`src/rtl/conv_window_feeder_pkg.sv`:
```
// Shared constants and state encoding for the 3x3 window feeder.
package conv_window_feeder_pkg;

  localparam int KSIZE     = 3;
  localparam int WIN_ELEMS = KSIZE * KSIZE;
  localparam int DEF_WIDTH = 8;

  typedef enum logic {
    S_FILL = 1'b0,
    S_RUN  = 1'b1
  } state_t;

endpackage

```
`src/rtl/conv_window_feeder_line_buf.sv`:
```
// One image row of storage: synchronous write, asynchronous read
// at the same column index so the old value can be forwarded.
module line_buf #(
  parameter int width = 8,
  parameter int depth = 8,
  parameter int aw    = $clog2(depth)
) (
  input  logic             clk,
  input  logic             we,
  input  logic [aw-1:0]    idx,
  input  logic [width-1:0] wdata,
  output logic [width-1:0] rdata
);

  logic [width-1:0] mem_q [depth];

  always_ff @(posedge clk) begin
    if (we) mem_q[idx] <= wdata;
  end

  assign rdata = mem_q[idx];

endmodule

```
`src/rtl/conv_window_feeder.sv`:
```
// Raster pixel stream to 3x3 sliding window, valid/ready on both
// sides, one window per cycle when the consumer keeps up.
module conv_window_feeder
  import conv_window_feeder_pkg::*;
#(
  parameter int width = DEF_WIDTH,
  parameter int img_w = 8,
  parameter int img_h = 8
) (
  input  logic                       clk,
  input  logic                       rst,
  input  logic [width-1:0]           pix_in,
  input  logic                       pix_valid,
  output logic                       pix_ready,
  output logic [WIN_ELEMS*width-1:0] win,
  output logic                       win_valid,
  input  logic                       win_ready,
  output logic                       frame_done
);

  localparam int CW = $clog2(img_w);
  localparam int RW = $clog2(img_h);
  localparam logic [CW-1:0] COL_LAST = CW'(img_w - 1);
  localparam logic [RW-1:0] ROW_LAST = RW'(img_h - 1);
  localparam logic [CW-1:0] COL_MIN  = CW'(KSIZE - 1);
  localparam logic [RW-1:0] ROW_PRE  = RW'(KSIZE - 2);

  state_t state_q, state_d;
  logic [CW-1:0] col_q, col_d;
  logic [RW-1:0] row_q, row_d;
  logic [WIN_ELEMS-1:0][width-1:0] win_q, win_d;
  logic win_valid_q, win_valid_d;
  logic win_last_q, win_last_d;

  logic [width-1:0] lb1_rd;
  logic [width-1:0] lb2_rd;
  logic acc;
  logic col_end;
  logic row_end;
  logic qual;

  assign pix_ready = !win_valid_q || win_ready;
  assign acc       = pix_valid && pix_ready;
  assign col_end   = col_q == COL_LAST;
  assign row_end   = row_q == ROW_LAST;
  assign qual      = (state_q == S_RUN) && (col_q >= COL_MIN);

  // lb1 holds row-1, lb2 holds row-2; lb1's old entry cascades into lb2
  line_buf #(
    .width(width),
    .depth(img_w)
  ) u_lb1 (
    .clk  (clk),
    .we   (acc),
    .idx  (col_q),
    .wdata(pix_in),
    .rdata(lb1_rd)
  );

  line_buf #(
    .width(width),
    .depth(img_w)
  ) u_lb2 (
    .clk  (clk),
    .we   (acc),
    .idx  (col_q),
    .wdata(lb1_rd),
    .rdata(lb2_rd)
  );

  always_comb begin
    state_d     = state_q;
    col_d       = col_q;
    row_d       = row_q;
    win_d       = win_q;
    win_valid_d = win_valid_q;
    win_last_d  = win_last_q;
    if (win_ready) win_valid_d = 1'b0;
    if (acc) begin
      col_d = col_end ? '0 : col_q + 1'b1;
      if (col_end) row_d = row_end ? '0 : row_q + 1'b1;
      // shift left one column, new right column enters top to bottom
      win_d = {pix_in, win_q[8:7],
               lb1_rd, win_q[5:4],
               lb2_rd, win_q[2:1]};
      if (qual) begin
        win_valid_d = 1'b1;
        win_last_d  = row_end && col_end;
      end
      unique case (state_q)
        S_FILL:  if (row_q == ROW_PRE && col_end) state_d = S_RUN;
        S_RUN:   if (row_end && col_end) state_d = S_FILL;
        default: state_d = S_FILL;
      endcase
    end
  end

  always_ff @(posedge clk) begin
    if (rst) begin
      state_q     <= S_FILL;
      col_q       <= '0;
      row_q       <= '0;
      win_q       <= '0;
      win_valid_q <= 1'b0;
      win_last_q  <= 1'b0;
    end else begin
      state_q     <= state_d;
      col_q       <= col_d;
      row_q       <= row_d;
      win_q       <= win_d;
      win_valid_q <= win_valid_d;
      win_last_q  <= win_last_d;
    end
  end

  assign win        = win_q;
  assign win_valid  = win_valid_q;
  assign frame_done = !rst && win_valid_q && win_ready && win_last_q;

endmodule

```
`config.mk`:
```
export PLATFORM = ihp-sg13g2
export DESIGN_NAME = conv_window_feeder
export DESIGN_NICKNAME = d
export VERILOG_FILES = /design/src/rtl/conv_window_feeder_pkg.sv /design/src/rtl/conv_window_feeder_line_buf.sv /design/src/rtl/conv_window_feeder.sv
export SDC_FILE = /design/constraint.sdc
export NUM_CORES = 1
export LEC_CHECK = 0
export ABC_AREA = 1
export ABC_CLOCK_PERIOD_IN_PS = 1500
export BUFFER_PORTS_ARGS = -buffer_cell sg13g2_buf_2
export CAP_MARGIN = 15
export CORE_ASPECT_RATIO = 1.5
export CORE_MARGIN = 20
export CORE_UTILIZATION = 25
export CTS_CLUSTER_SIZE = 4
export DETAILED_ROUTE_END_ITERATION = 6
export PLACE_DENSITY = 0.4
export SYNTH_ARGS = -nofsm -noshare
export SYNTH_HDL_FRONTEND = slang
export SYNTH_SLANG_ARGS = --single-unit
```
`constraint.sdc`:
```
create_clock -name clk -period 1.5 [get_ports clk]
set_clock_uncertainty 0.2 [all_clocks]
set_input_delay 0.075 -clock clk [delete_from_list [all_inputs] [get_ports clk]]
set_output_delay 0.075 -clock clk [all_outputs]
set_load 0.05 [all_outputs]
```
After elaboration in Yosys (flattened, before gate mapping)
Memory sizes are Yosys's and may differ from the RTL's. A register that Yosys moved wholly into a read port is not among the register bits.
Index checks and enable logic that the tools add are counted.
{"block": "totals", "elab_cells": 46, "in_bits": 12, "output_inout_bits": 75, "ram_bits": 128, "memories": 2, "regBits": 73}
{"memory": "u_lb1.mem_q", "depth": 8, "word_bits": 8, "rd": 1, "rd_clocked_by_memory_dff": 1, "write_ports": 1, "line_no": "conv_window_feeder_line_buf.sv:15", "text": "logic [width-1:0] mem_q [depth];"}
{"memory": "u_lb2.mem_q", "depth": 8, "word_bits": 8, "rd": 1, "rd_clocked_by_memory_dff": 1, "write_ports": 1, "line_no": "conv_window_feeder_line_buf.sv:15"}
{"block": "op_classes", "n_mux": 12, "eq_ne": 3, "n_bitwise": 1, "add_sub_neg": 2, "order_cmp": 1, "n_reduce_logical": 12}
{"op": "two-way mux 3 bit", "count": 4}
{"op": "logical AND 1 bit", "count": 7}
{"op": "two-way mux 1 bit", "count": 7}
{"op": "adder 3 x 1 -> 3 bit (second input constant)", "count": 2}
{"op": "== test 3 bit (second input constant)", "count": 2}
{"op": "AND reduction 2 bit", "count": 2}
{"op": "== test 3 x 1 -> 1 bit (second input constant)", "count": 1}
{"op": ">= comparator 3 x 2 -> 1 bit (second input constant)", "count": 1}
{"op": "logical NOT 1 bit", "count": 2}
{"op": "one-hot mux 1 bit (2 select lines)", "count": 1}
{"op": "logical OR 1 bit", "count": 1}
{"op": "NOT 1 bit", "count": 1}

Logic depth before layout (Yosys ltp)
Gate-level depths: netlist (run 1).
{"block": "logic_depth", "word_depth": 5, "ltp_mapped": 10, "ltp_nobuf": 9}

By module
From an unflattened synthesis (run 1), not the netlist that was laid out.
{"block": "hier_totals", "cells_unflattened": 1074, "hier_area_um2": 17645.0}
{"mod": "conv_window_feeder", "cells_per_inst": 349, "seq_area_each_um2": 3968.1, "instances": 1, "area_each_um2": 6303.2}
{"mod": "line_buf (u_lb1)", "cells_per_inst": 364, "seq_area_each_um2": 3135.3, "instances": 1, "area_each_um2": 5684.5}
{"mod": "line_buf (u_lb2)", "cells_per_inst": 361, "seq_area_each_um2": 3135.3, "instances": 1, "area_each_um2": 5657.3}

Worst setup path after synthesis (run 1)
Ideal clock, no wire load.
{"block": "synth_timing", "path_kind": "register -> register", "start": "register win_valid_q (netlist: win_valid)", "end": "register win_q, in the netlist win[19], read port of u_lb2.mem_q", "required_time_ns": 1.179, "n_path_buf": 3, "stages_incl_launch_ff": 9, "arrival_time_ns": 1.133, "slack_ns": 0.046, "path_cell_list": "dfrbpq_1 -> nand2_2 -> nand2_2 -> buf_8 -> inv_1 -> buf_2 -> buf_2 -> o21ai_1 -> nor2_1"}
{"block": "synth_via", "elab_chain_cells": 3}
{"element": "from (decl)", "line_no": "conv_window_feeder.sv:32", "text": "logic win_valid_q, win_valid_d;"}
{"element": "from (signal assigned)", "line_no": "conv_window_feeder.sv:111", "text": "win_valid_q <= win_valid_d;"}
{"element": "logical NOT 1 bit", "line_no": "conv_window_feeder.sv:42", "text": "assign pix_ready = !win_valid_q || win_ready;"}
{"element": "logical OR 1 bit", "line_no": "conv_window_feeder.sv:42"}
{"element": "via pix_ready", "line_no": "conv_window_feeder.sv:14", "text": "output logic pix_ready,"}
{"element": "logical AND 1 bit", "line_no": "conv_window_feeder.sv:43", "text": "assign acc = pix_valid && pix_ready;"}
{"element": "to (decl)", "line_no": "conv_window_feeder.sv:31", "text": "logic [WIN_ELEMS-1:0][width-1:0] win_q, win_d;"}
The timed path passes the listed nets, and every way through them passes these cells.
A chain may end at the register's enable or synchronous reset.

Final worst setup path (run 1)
{"block": "layout_timing", "start": "input port win_ready", "end": "register win_q, in the netlist win[19], read port of u_lb2.mem_q"}
{"block": "layout_via", "elab_chain_cells": 2}
{"element": "from (decl)", "line_no": "conv_window_feeder.sv:17", "text": "input logic win_ready,"}
{"element": "logical OR 1 bit", "line_no": "conv_window_feeder.sv:42"}
{"element": "logical AND 1 bit", "line_no": "conv_window_feeder.sv:43"}
No other way between the ends.

==> results.py, run 1 <==
metrics = {
    "sta": {
        "fin_crit_ns": 1.440,
        "min_period_over_period_pct": 96.03,
        "drv_fanout": 0,
        "rsz0062_at_grt": "true",
        "slew_headroom_pct": 85.82,
        "max_freq_mhz": 694.3,
        "finalHoldViolCount": 0,
        "final.setup.tns_ns": 0,
        "setup_viol": 0,
        "tightest_slew_ns": 0.3556,
        "drv_slew": 0,
    },
    "worst_hold_path": {
        "min_path_type": "in2reg",
    },
    "global_routing": {
        "grt_pass1_wl_um": 59780,
        "grt_max_degree": 9,
        "antenna_found_initial": 0,
        "track_usage_pct": 5.722,
        "grt_overflow_total": 0,
        "grt_pass1_vias": 8268,
    },
    "setup_path": {
        "critPathMaxStageDelay_ns": 0.35,
        "crit_required_ns": 1.46,
        "endpoint_kind": "register",
        "path_cells": "dlygate4sd3_1 > buf_2 > inv_1 > nand2_2 > nand2_2 > inv_1 > buf_2 > buf_1 > nand3_1 > nor2_1 > nor2_1",
        "critPathMaxFanout": 7,
        "cp.arrival_ns": 1.40,
        "cp_slowest_cell": "dlygate4sd3_1",
        "critPathLaunchType": "primary input",
        "criticalPathCategory": "in2reg",
    },
    "routing": {
        "post-route-drc-count": 0,
        "via_per_inst": 5.228,
        "first_pass_iters": 4,
        "route.vias.total": 7946,
        "antenna_left": 0,
        "wirelength_um": 40260,
        "wl_per_cell_um": 26.48,
        "drt_first_iter_violations": 355,
    },
    "floorplanning": {
        "dieArea_um2": 93890,
        "start_util_pct": 25.37,
        "rows": 85,
        "io_pins": 87,
        "die_h_um": 365.4,
        "core_um2": 69560,
        "tapCellCount": 0,
        "dieWidth_um": 256.9,
    },
    "clock_network": {
        "cts.sinks": 212,
        "cts-htree-levels": 3,
        "cts_root_buf": "buf_16",
        "clkTransAtPathRegs_ns": 0.02,
        "clkLatencyLatePin_ns": 0.28,
        "clock_path_buffers": 3,
        "cts_tree": "built",
        "cts_made_buffers": 62,
    },
    "yosys": {
        "ys_seq_area_share_pct": 58.85,
        "ys_warn_count": 1,
        "synth-seq-cells": 212,
        "synth_top_cell_area_share_pct": 58.85,
        "yosys.area.top_type": "dfrbpq_1",
        "synth_area_leaders": "dfrbpq_1 59%, a21oi_1 7.8%, o21ai_1 6.8%, nor2_1 5.1%, nand2_1 5.0%",
        "synthCells": 1074,
        "synth.distinct_cells": 27,
        "avgSynthCellArea_um2": 16.43,
        "syn-cell-area_um2": 17650,
    },
    "power_and_ir_drop": {
        "cellPowerDensity_nw_per_um2": 812.3,
        "peakVddDrop_mv": 26.33,
        "clkPwrFrac_pct": 43.9,
        "seqPwrFrac_pct": 46.4,
        "netSwitchingFraction_pct": 19.26,
        "leakagePower_nw": 2993,
        "p_sw_mw": 3.766,
        "p_total_mw": 19.56,
        "combPwrFrac_pct": 9.8,
        "intPower_mw": 15.79,
    },
    "run": {
        "cap_viol_max_count": 0,
    },
    "place": {
        "place_congestion": 0.4670,
        "dp_hpwl_um": 31200,
        "port-buffer-count": 86,
    },
    "finish": {
        "final_core_util_pct": 34.62,
        "syn2layout_area_growth_pct": 36.43,
        "drive_gt1_share_pct": 18.68,
        "diodes": 0,
        "nNetsFinal": 1531,
    },
    "outcome": {
        "outcome": "finished, final reports clean",
    },
}
-- worst max-delay path: cells and delay by family --
| kind | cells | cell delay [ns] |
|---|---|---|
| buffers and inverters | 6 | 0.93 |
| AND/OR/NAND/NOR | 5 | 0.41 |
-- cell usage in the layout, fill, tap and decap left out, types with 66 or more instances in the layout --
master,n
dfrbpq_1,211
inv_1,96
buf_16,66
buf_2,119
a21oi_1,152
buf_1,73
nand2_1,122
tiehi,212
nor2_1,123
o21ai_1,132
-- timing repair --
action                     in CTS  in global routing
setup buffers                   1                  0
hold buffers                   11                  0
gates resized for setup         1                  6
gates cloned                    0                  0
setup endpoints to repair       5                 18
hold endpoints to repair       84                  0
pin swaps                       1                  0
-- synth_stat cells --
master and instances:
nor2b_1 16, mux2_1 1, nand3_1 47, buf_16 1
inv_1 96, inv_4 4, and4_1 1, nand2b_1 19
nor2_1 123, buf_8 6, a21oi_1 152, buf_1 22
buf_2 45, a21oi_2 6, inv_8 1, nand2_1 122
nand4_1 2, tiehi 1, dfrbpq_1 212, a22oi_1 2
o21ai_1 132, nand2_2 21, inv_2 5, nor3_1 15
nor3_2 2, nor2_2 18, nand3b_1 2
-- layer usage --
metal / part of all wire [%] / vias to the layer above / global-route usage, % / wire length [um]
Metal5: 0 / - / 0 / 0
Metal4: 1.0 / 0 / 0 / 401
Metal3: 42 / 63 / 8.576 / 16930
Metal2: 57 / 3516 / 14.97 / 22920
Metal1: - / 4367 / - / -
-- cell type report --
class                   count  area [um2]
flip-flops and latches    212       10390
inverters                 106       620.5
fillers                  4548       45480
clock buffers              65        2948
repair buffers            244        2696
tie cells                 212        1539
multi-input cells         681        5888
-- per-stage QoR --
stage / hold slack [ns] / instance area [um2] / setup WS, ns / std cells
finish: 0.03654 / 24080 / 0.05962 / 1520
global route: 0.02640 / 24080 / -0.0005866 / 1520
CTS: 0.0002635 / 24060 / 0.03346 / 1520
detailed placement: 0.07315 / 20920 / -0.03014 / 1443
global placement: 0.06438 / 20900 / -0.06556 / 1441
floorplan: -0.01085 / 19180 / 0.04605 / 1285
-- flip-flops by register name (all words and copies together) (netlist names), named ones only --
signal	cells
win_valid	1
state_q	1
row_q	3
col_q	3
u_lb1.mem_q	64
u_lb2.mem_q	64
win_last_q	1
win	72
-- worst paths after layout --
path              from  endpoint  slack (ns)  cells past startpoint
max          win_ready   win[19]        0.06                     11
min                rst   state_q        0.04                      4
max reg2reg  win_valid   win[19]        0.12                      8
min reg2reg    state_q   state_q        0.10                      2
-- power by group through the flow --
stage               sequential (mW)  combinational [mW]  clock [mW]
CTS                            9.08                1.95        8.70
detailed placement             9.13                1.92           0
global route                   9.14                2.17        8.95
global placement               9.12                1.91           0
finish                         9.07                1.91        8.58
floorplan                      9.24                1.02           0
-- kinds of logic (layout without fill, tap and decap cells) --
group | Yosys count | in the layout | synth area share, %
AND/OR/NAND/NOR | 388 | 388 | 18.00
other | 1 | 212 | 0.04112
multiplexers | 1 | 1 | 0.1028
AO/OA/AOI/OAI | 292 | 292 | 15.22
flip-flops | 212 | 212 | 58.85
buffers and inverters | 180 | 415 | 7.793
Power figures use the tool's default switching activity.
==> inputs of run 2 (changes only) <==
- ABC_CLOCK_PERIOD_IN_PS: 1500 -> 1650
- clock period: 1.5 -> 1.65 ns (I/O delays scaled with it)
==> results.py, run 2 (synthesis gave the netlist of run 1 again) <==
metrics = {
    "outcome": {
        "outcome": "finished, final reports clean",
    },
    "sta": {
        "tightest_slew_ns": 0.3133,
        "rsz0062_at_grt": "false",
        "final.setup.worst_slack_ns": 0.1343,
        "fin_crit_ns": 1.516,
        "finalHoldViolCount": 0,
        "setup_viol": 0,
        "final.setup.tns_ns": 0,
        "slew_headroom_pct": 87.51,
        "drv_slew": 0,
        "drv_fanout": 0,
        "min_period_over_period_pct": 91.86,
        "max_freq_mhz": 659.8,
    },
    "routing": {
        "wl_per_cell_um": 26.49,
        "route.vias.total": 7822,
        "wirelength_um": 40050,
        "first_pass_iters": 4,
        "post-route-drc-count": 0,
        "drt_first_iter_violations": 255,
        "antenna_left": 0,
        "via_per_inst": 5.173,
    },
    "power_and_ir_drop": {
        "peakVddDrop_mv": 36.29,
        "clkPwrFrac_pct": 44.1,
        "netSwitchingFraction_pct": 19.27,
        "cellPowerDensity_nw_per_um2": 747.1,
        "p_sw_mw": 3.412,
        "leakagePower_nw": 3000,
        "intPower_mw": 14.29,
        "combPwrFrac_pct": 9.4,
        "seqPwrFrac_pct": 46.6,
    },
    "setup_path": {
        "crit_required_ns": 1.62,
        "endpoint_kind": "register",
        "rrSetupSlack_ns": 0.13,
        "critPathBufInv": 4,
        "criticalPathCategory": "reg2reg",
        "crit_top_cell": "nand2_2",
        "cp.arrival_ns": 1.48,
        "critPathMaxStageDelay_ns": 0.37,
        "critPathLaunchType": "register",
        "critPathMaxFanout": 8,
        "path_cells": "nand2_2 > nand2_2 > inv_2 > buf_8 > buf_1 > nand3_1 > a21oi_1 > dlygate4sd3_1",
        "crit_family": "buffers and inverters",
        "cp_slowest_cell": "dlygate4sd3_1",
    },
    "finish": {
        "largest_reg_flops": 72,
        "fin_cells": 1512,
        "syn2layout_area_growth_pct": 34.25,
        "num-fill-cells": 4600,
        "diodes": 0,
        "final_cell_mix": "212 x dfrbpq_1, 212 x tiehi, 152 x a21oi_1, 132 x o21ai_1, 123 x nor2_1",
        "drive_gt1_share_pct": 17.26,
        "nNetsFinal": 1523,
    },
    "clock_network": {
        "clkTransAtPathRegs_ns": 0.02,
        "cts_root_buf": "buf_16",
        "clkLatencyLatePin_ns": 0.28,
        "cts.sinks": 212,
        "cts_tree": "built",
        "clock_path_buffers": 3,
        "cts-htree-levels": 3,
        "cts_made_buffers": 62,
    },
    "global_routing": {
        "grt_max_degree": 9,
        "antenna_found_initial": 0,
        "grt_pass1_vias": 8289,
        "track_usage_pct": 5.718,
        "grt_overflow_total": 0,
        "grt_pass1_wl_um": 59830,
    },
    "run": {
        "cap_viol_max_count": 0,
    },
    "floorplanning": {
        "rows": 85,
        "tapCellCount": 0,
        "die_h_um": 365.4,
        "dieArea_um2": 93890,
        "start_util_pct": 25.37,
        "io_pins": 87,
        "dieWidth_um": 256.9,
        "core_um2": 69560,
    },
    "place": {
        "place_congestion": 0.4671,
        "post-place-ws_ns": 0.01407,
        "dp_hpwl_um": 31140,
        "port-buffer-count": 86,
        "dp.cells": 1434,
    },
    "worst_hold_path": {
        "min_path_type": "in2reg",
    },
}
## run 2: cell types whose count changed in the layout (fill, tap and decap cells not counted)
cell and delta:
buf_2 -3, buf_16 -1, inv_2 +1, buf_1 +15, dfrbpq_2 -1, buf_8 -16
buf_4 -3, inv_1 -1, dfrbpq_1 +1
## run 2: final cells by class
class / instances / area [um2] / area share (%)
timing repair buffer: 236 / 2312 / 9.756
clock buffer: 65 / 2948 / 12.44
sequential: 212 / 10390 / 43.83
multi-input combinational: 681 / 5888 / 24.85
tie: 212 / 1539 / 6.494
inverter: 106 / 622.3 / 2.627
## run 2: worst register-to-register path: cells and delay by family, from the launching register on
kind,cells,stage delay (ns)
compound gates,1,0.08
flops,1,0.19
buf+inv,4,0.66
simple gates,3,0.27
## run 2: power groups by stage
stage / registers [mW] / clock network [mW] / logic (mW)
CTS: 8.26 / 7.91 / 1.70
finish: 8.24 / 7.80 / 1.66
global route: 8.31 / 8.14 / 1.88
detailed placement: 8.30 / 0 / 1.67
floorplan: 8.40 / 0 / 0.927
global placement: 8.30 / 0 / 1.66
## run 2: path summary, 6_finish.rpt
path,startpoint,cells past startpoint,to
max,win_valid,8,win_valid
min,win_ready,6,win[12]
max reg2reg,win_valid,8,win_valid
min reg2reg,u_lb1.mem_q[5][5],2,u_lb1.mem_q[5][5]
## run 2: stage by stage
step / cell area (um2) / power [mW] / hold slack, ns / util [%]
4_1_cts: 23650 / 17.87 / 0.04933 / 34.01
6_report: 23690 / 17.70 / 0.07303 / 34.07
3_3_place_gp: 20520 / 9.956 / 0.06957 / 29.51
3_5_place_dp: 20520 / 9.969 / 0.07189 / 29.51
5_1_grt: 23690 / 18.33 / 0.05268 / 34.07
2_1_floorplan: 19180 / 9.323 / -0.003350 / -
## run 2: per-layer routing
layer | share of wire [%] | global-route usage, % | vias to the layer above | wire, um
Metal2 | 57 | 15.11 | 3430 | 22910
Metal1 | - | - | 4346 | -
Metal3 | 41 | 8.452 | 46 | 16510
Metal4 | 1.6 | 0 | 0 | 624
Metal5 | 0 | 0 | - | 0
## run 2: timing repair
action,4_1_cts,5_1_grt
hold endpoints to repair,87,0
gates resized for setup,0,3
endpoints found under the setup margin,0,13
hold buffers,11,0
setup buffers,0,2
==> inputs of run 3 (changes only) <==
- ABC_AREA: 1 -> 0
==> results.py, run 3 <==
metrics = {
    "outcome": {
        "outcome": "finished, final reports clean",
    },
    "clock_network": {
        "cts-htree-levels": 3,
        "clock_path_buffers": 3,
        "cts_tree": "built",
        "cts.sinks": 212,
        "clkTransAtPathRegs_ns": 0.02,
        "clkLatencyLatePin_ns": 0.28,
        "cts_made_buffers": 62,
        "cts_root_buf": "buf_16",
    },
    "setup_path": {
        "critPathBufInv": 3,
        "cp_slowest_cell": "nand4_1",
        "path_cells": "buf_1 > nor2_2 > nand4_1 > buf_1 > buf_2 > o21ai_1",
        "crit_top_cell": "buf_1",
        "critPathLaunchType": "register",
        "criticalPathCategory": "reg2reg",
        "crit_required_ns": 1.60,
        "rrSetupSlack_ns": 0.15,
        "critPathMaxFanout": 8,
        "endpoint_kind": "register",
        "critPathMaxStageDelay_ns": 0.26,
        "cp.arrival_ns": 1.45,
        "crit_family": "buffers and inverters",
    },
    "yosys": {
        "yosysMostFrequentCell": "dfrbpq_1",
        "synth_common_cells": "212 x dfrbpq_1, 175 x nand2_1, 97 x a21oi_1",
        "syn-cell-area_um2": 17230,
        "ys_seq_area_share_pct": 60.29,
        "ys_warn_count": 1,
        "synth-seq-cells": 212,
        "yosys.area.top_type": "dfrbpq_1",
        "avgSynthCellArea_um2": 20.93,
        "synth_top_cell_area_share_pct": 60.29,
        "synth_area_leaders": "dfrbpq_1 60%, mux2_1 8.1%, nand2_1 7.4%, mux4_1 5.3%, a21oi_1 5.1%",
        "synth.distinct_cells": 32,
        "synthCells": 823,
        "ys.flop_type": "dfrbpq_1",
    },
    "global_routing": {
        "antenna_found_initial": 0,
        "grt_overflow_total": 0,
        "track_usage_pct": 5.203,
        "grt_pass1_wl_um": 54140,
        "grt_max_degree": 9,
        "grt_pass1_vias": 7431,
    },
    "floorplanning": {
        "tapCellCount": 0,
        "die_h_um": 361.5,
        "rows": 84,
        "start_util_pct": 25.34,
        "core_um2": 67970,
        "dieArea_um2": 91940,
        "io_pins": 87,
        "dieWidth_um": 254.3,
    },
    "routing": {
        "first_pass_iters": 4,
        "post-route-drc-count": 0,
        "antenna_left": 0,
        "route.vias.total": 6682,
        "wl_per_cell_um": 28.38,
        "via_per_inst": 5.350,
        "wirelength_um": 35450,
        "drt_first_iter_violations": 264,
    },
    "place": {
        "place_area_um2": 20050,
        "port-buffer-count": 86,
        "place_congestion": 0.4861,
        "dp_hpwl_um": 26430,
    },
    "sta": {
        "drv_slew": 0,
        "min_period_over_period_pct": 91.20,
        "finalHoldViolCount": 0,
        "fin_crit_ns": 1.505,
        "drv_fanout": 0,
        "tightest_slew_ns": 0.2795,
        "rsz0062_at_grt": "false",
        "max_freq_mhz": 664.5,
        "final.setup.tns_ns": 0,
        "setup_viol": 0,
        "slew_headroom_pct": 88.85,
    },
    "finish": {
        "nNetsFinal": 1260,
        "multi_input_area_um2": 5993,
        "num-fill-cells": 4376,
        "final_cell_mix": "212 x dfrbpq_1, 212 x tiehi, 175 x nand2_1, 117 x buf_2, 97 x a21oi_1",
        "final_core_util_pct": 34.11,
        "syn2layout_area_growth_pct": 34.61,
        "seqCellArea_um2": 10390,
        "drive_gt1_share_pct": 17.37,
        "diodes": 0,
        "fin_area_um2": 23190,
        "largest_reg_flops": 72,
    },
    "power_and_ir_drop": {
        "p_total_mw": 17.92,
        "peakVddDrop_mv": 13.10,
        "leakagePower_nw": 2948,
        "cellPowerDensity_nw_per_um2": 773.0,
    },
    "run": {
        "cap_viol_max_count": 0,
    },
    "worst_hold_path": {
        "min_path_type": "reg2reg",
    },
}
==> run 3: cell count changes in the layout (fill, tap and decap cells not counted), moves of 19 or more <==
cell / previous run / this run
mux4_1: 0 / 24
mux2_1: 1 / 77
a21oi_1: 152 / 97
nor2_1: 123 / 13
inv_1: 95 / 7
nand3_1: 47 / 2
nand2b_1: 19 / 0
nand2_1: 122 / 175
nand2_2: 21 / 0
o21ai_1: 132 / 78
==> run 3: final timing paths <==
check                                    endpoint  depth (start not counted)              start
worst max-delay path            u_lb2.mem_q[0][4]                          6           col_q[2]
worst min-delay path            u_lb2.mem_q[3][5]                          2  u_lb2.mem_q[3][5]
worst max register to register  u_lb2.mem_q[0][4]                          6           col_q[2]
worst min register to register  u_lb2.mem_q[3][5]                          2  u_lb2.mem_q[3][5]
==> run 3: metrics by stage <==
| stage | setup WS [ns] | std cells | hold WS [ns] |
|---|---|---|---|
| detailed placement | 0.08070 | 1172 | 0.06487 |
| finish | 0.1451 | 1249 | 0.08148 |
| global placement | 0.07318 | 1172 | 0.05687 |
| global route | 0.02866 | 1249 | 0.09051 |
| CTS | 0.05935 | 1247 | 0.08347 |
| floorplan | 0.2983 | 1034 | 0.06049 |
==> run 3: kinds of logic (layout without fill, tap and decap cells) <==
logic type / after synthesis / after routing / synth area share [%]
AOI/OAI and AO/OA: 190 / 190 / 10.41
xor gates and xnor gates: 3 / 3 / 0.2528
buffers and inverters: 82 / 297 / 4.877
DFF: 212 / 212 / 60.29
muxes: 101 / 101 / 13.42
other: 1 / 212 / 0.04213
and+or+nand+nor: 234 / 234 / 10.71
==> run 3: timing repair <==
action,in CTS,in global routing
resized for setup,0,1
hold buffers,10,0
endpoints found under the setup margin,0,19
endpoints found under the hold margin,67,0
setup buffers,0,2
==> run 3: per-layer routing <==
layer | track usage [%] | routed length (um) | vias up
Metal3 | 8.210 | 15820 | 24
Metal4 | 0.05140 | 320 | 0
Metal2 | 13.05 | 19300 | 2954
Metal5 | 0 | 0 | -
Metal1 | - | - | 3704
==> run 3: cell type report <==
type,count,area share (%)
inverter,7,0.1643
sequential,212,44.79
multi-input combinational,528,25.85
clock buffer,65,12.72
timing repair buffer,225,9.851
tie,212,6.635
==> run 3: power breakdown <==
part,total [mW],switching (mW),internal [mW]
Clock,7.81,2.11,5.70
Combinational,1.75,0.912,0.838
Sequential,8.37,0.289,8.08
Total,17.9,3.31,14.6
==> run 3: worst register-to-register path, stage delays in order (launching register included) <==
cell and delay [ns]:
dfrbpq_1 0.17, buf_1 0.15, nor2_2 0.14, nand4_1 0.26, buf_1 0.19, buf_2 0.15, o21ai_1 0.11
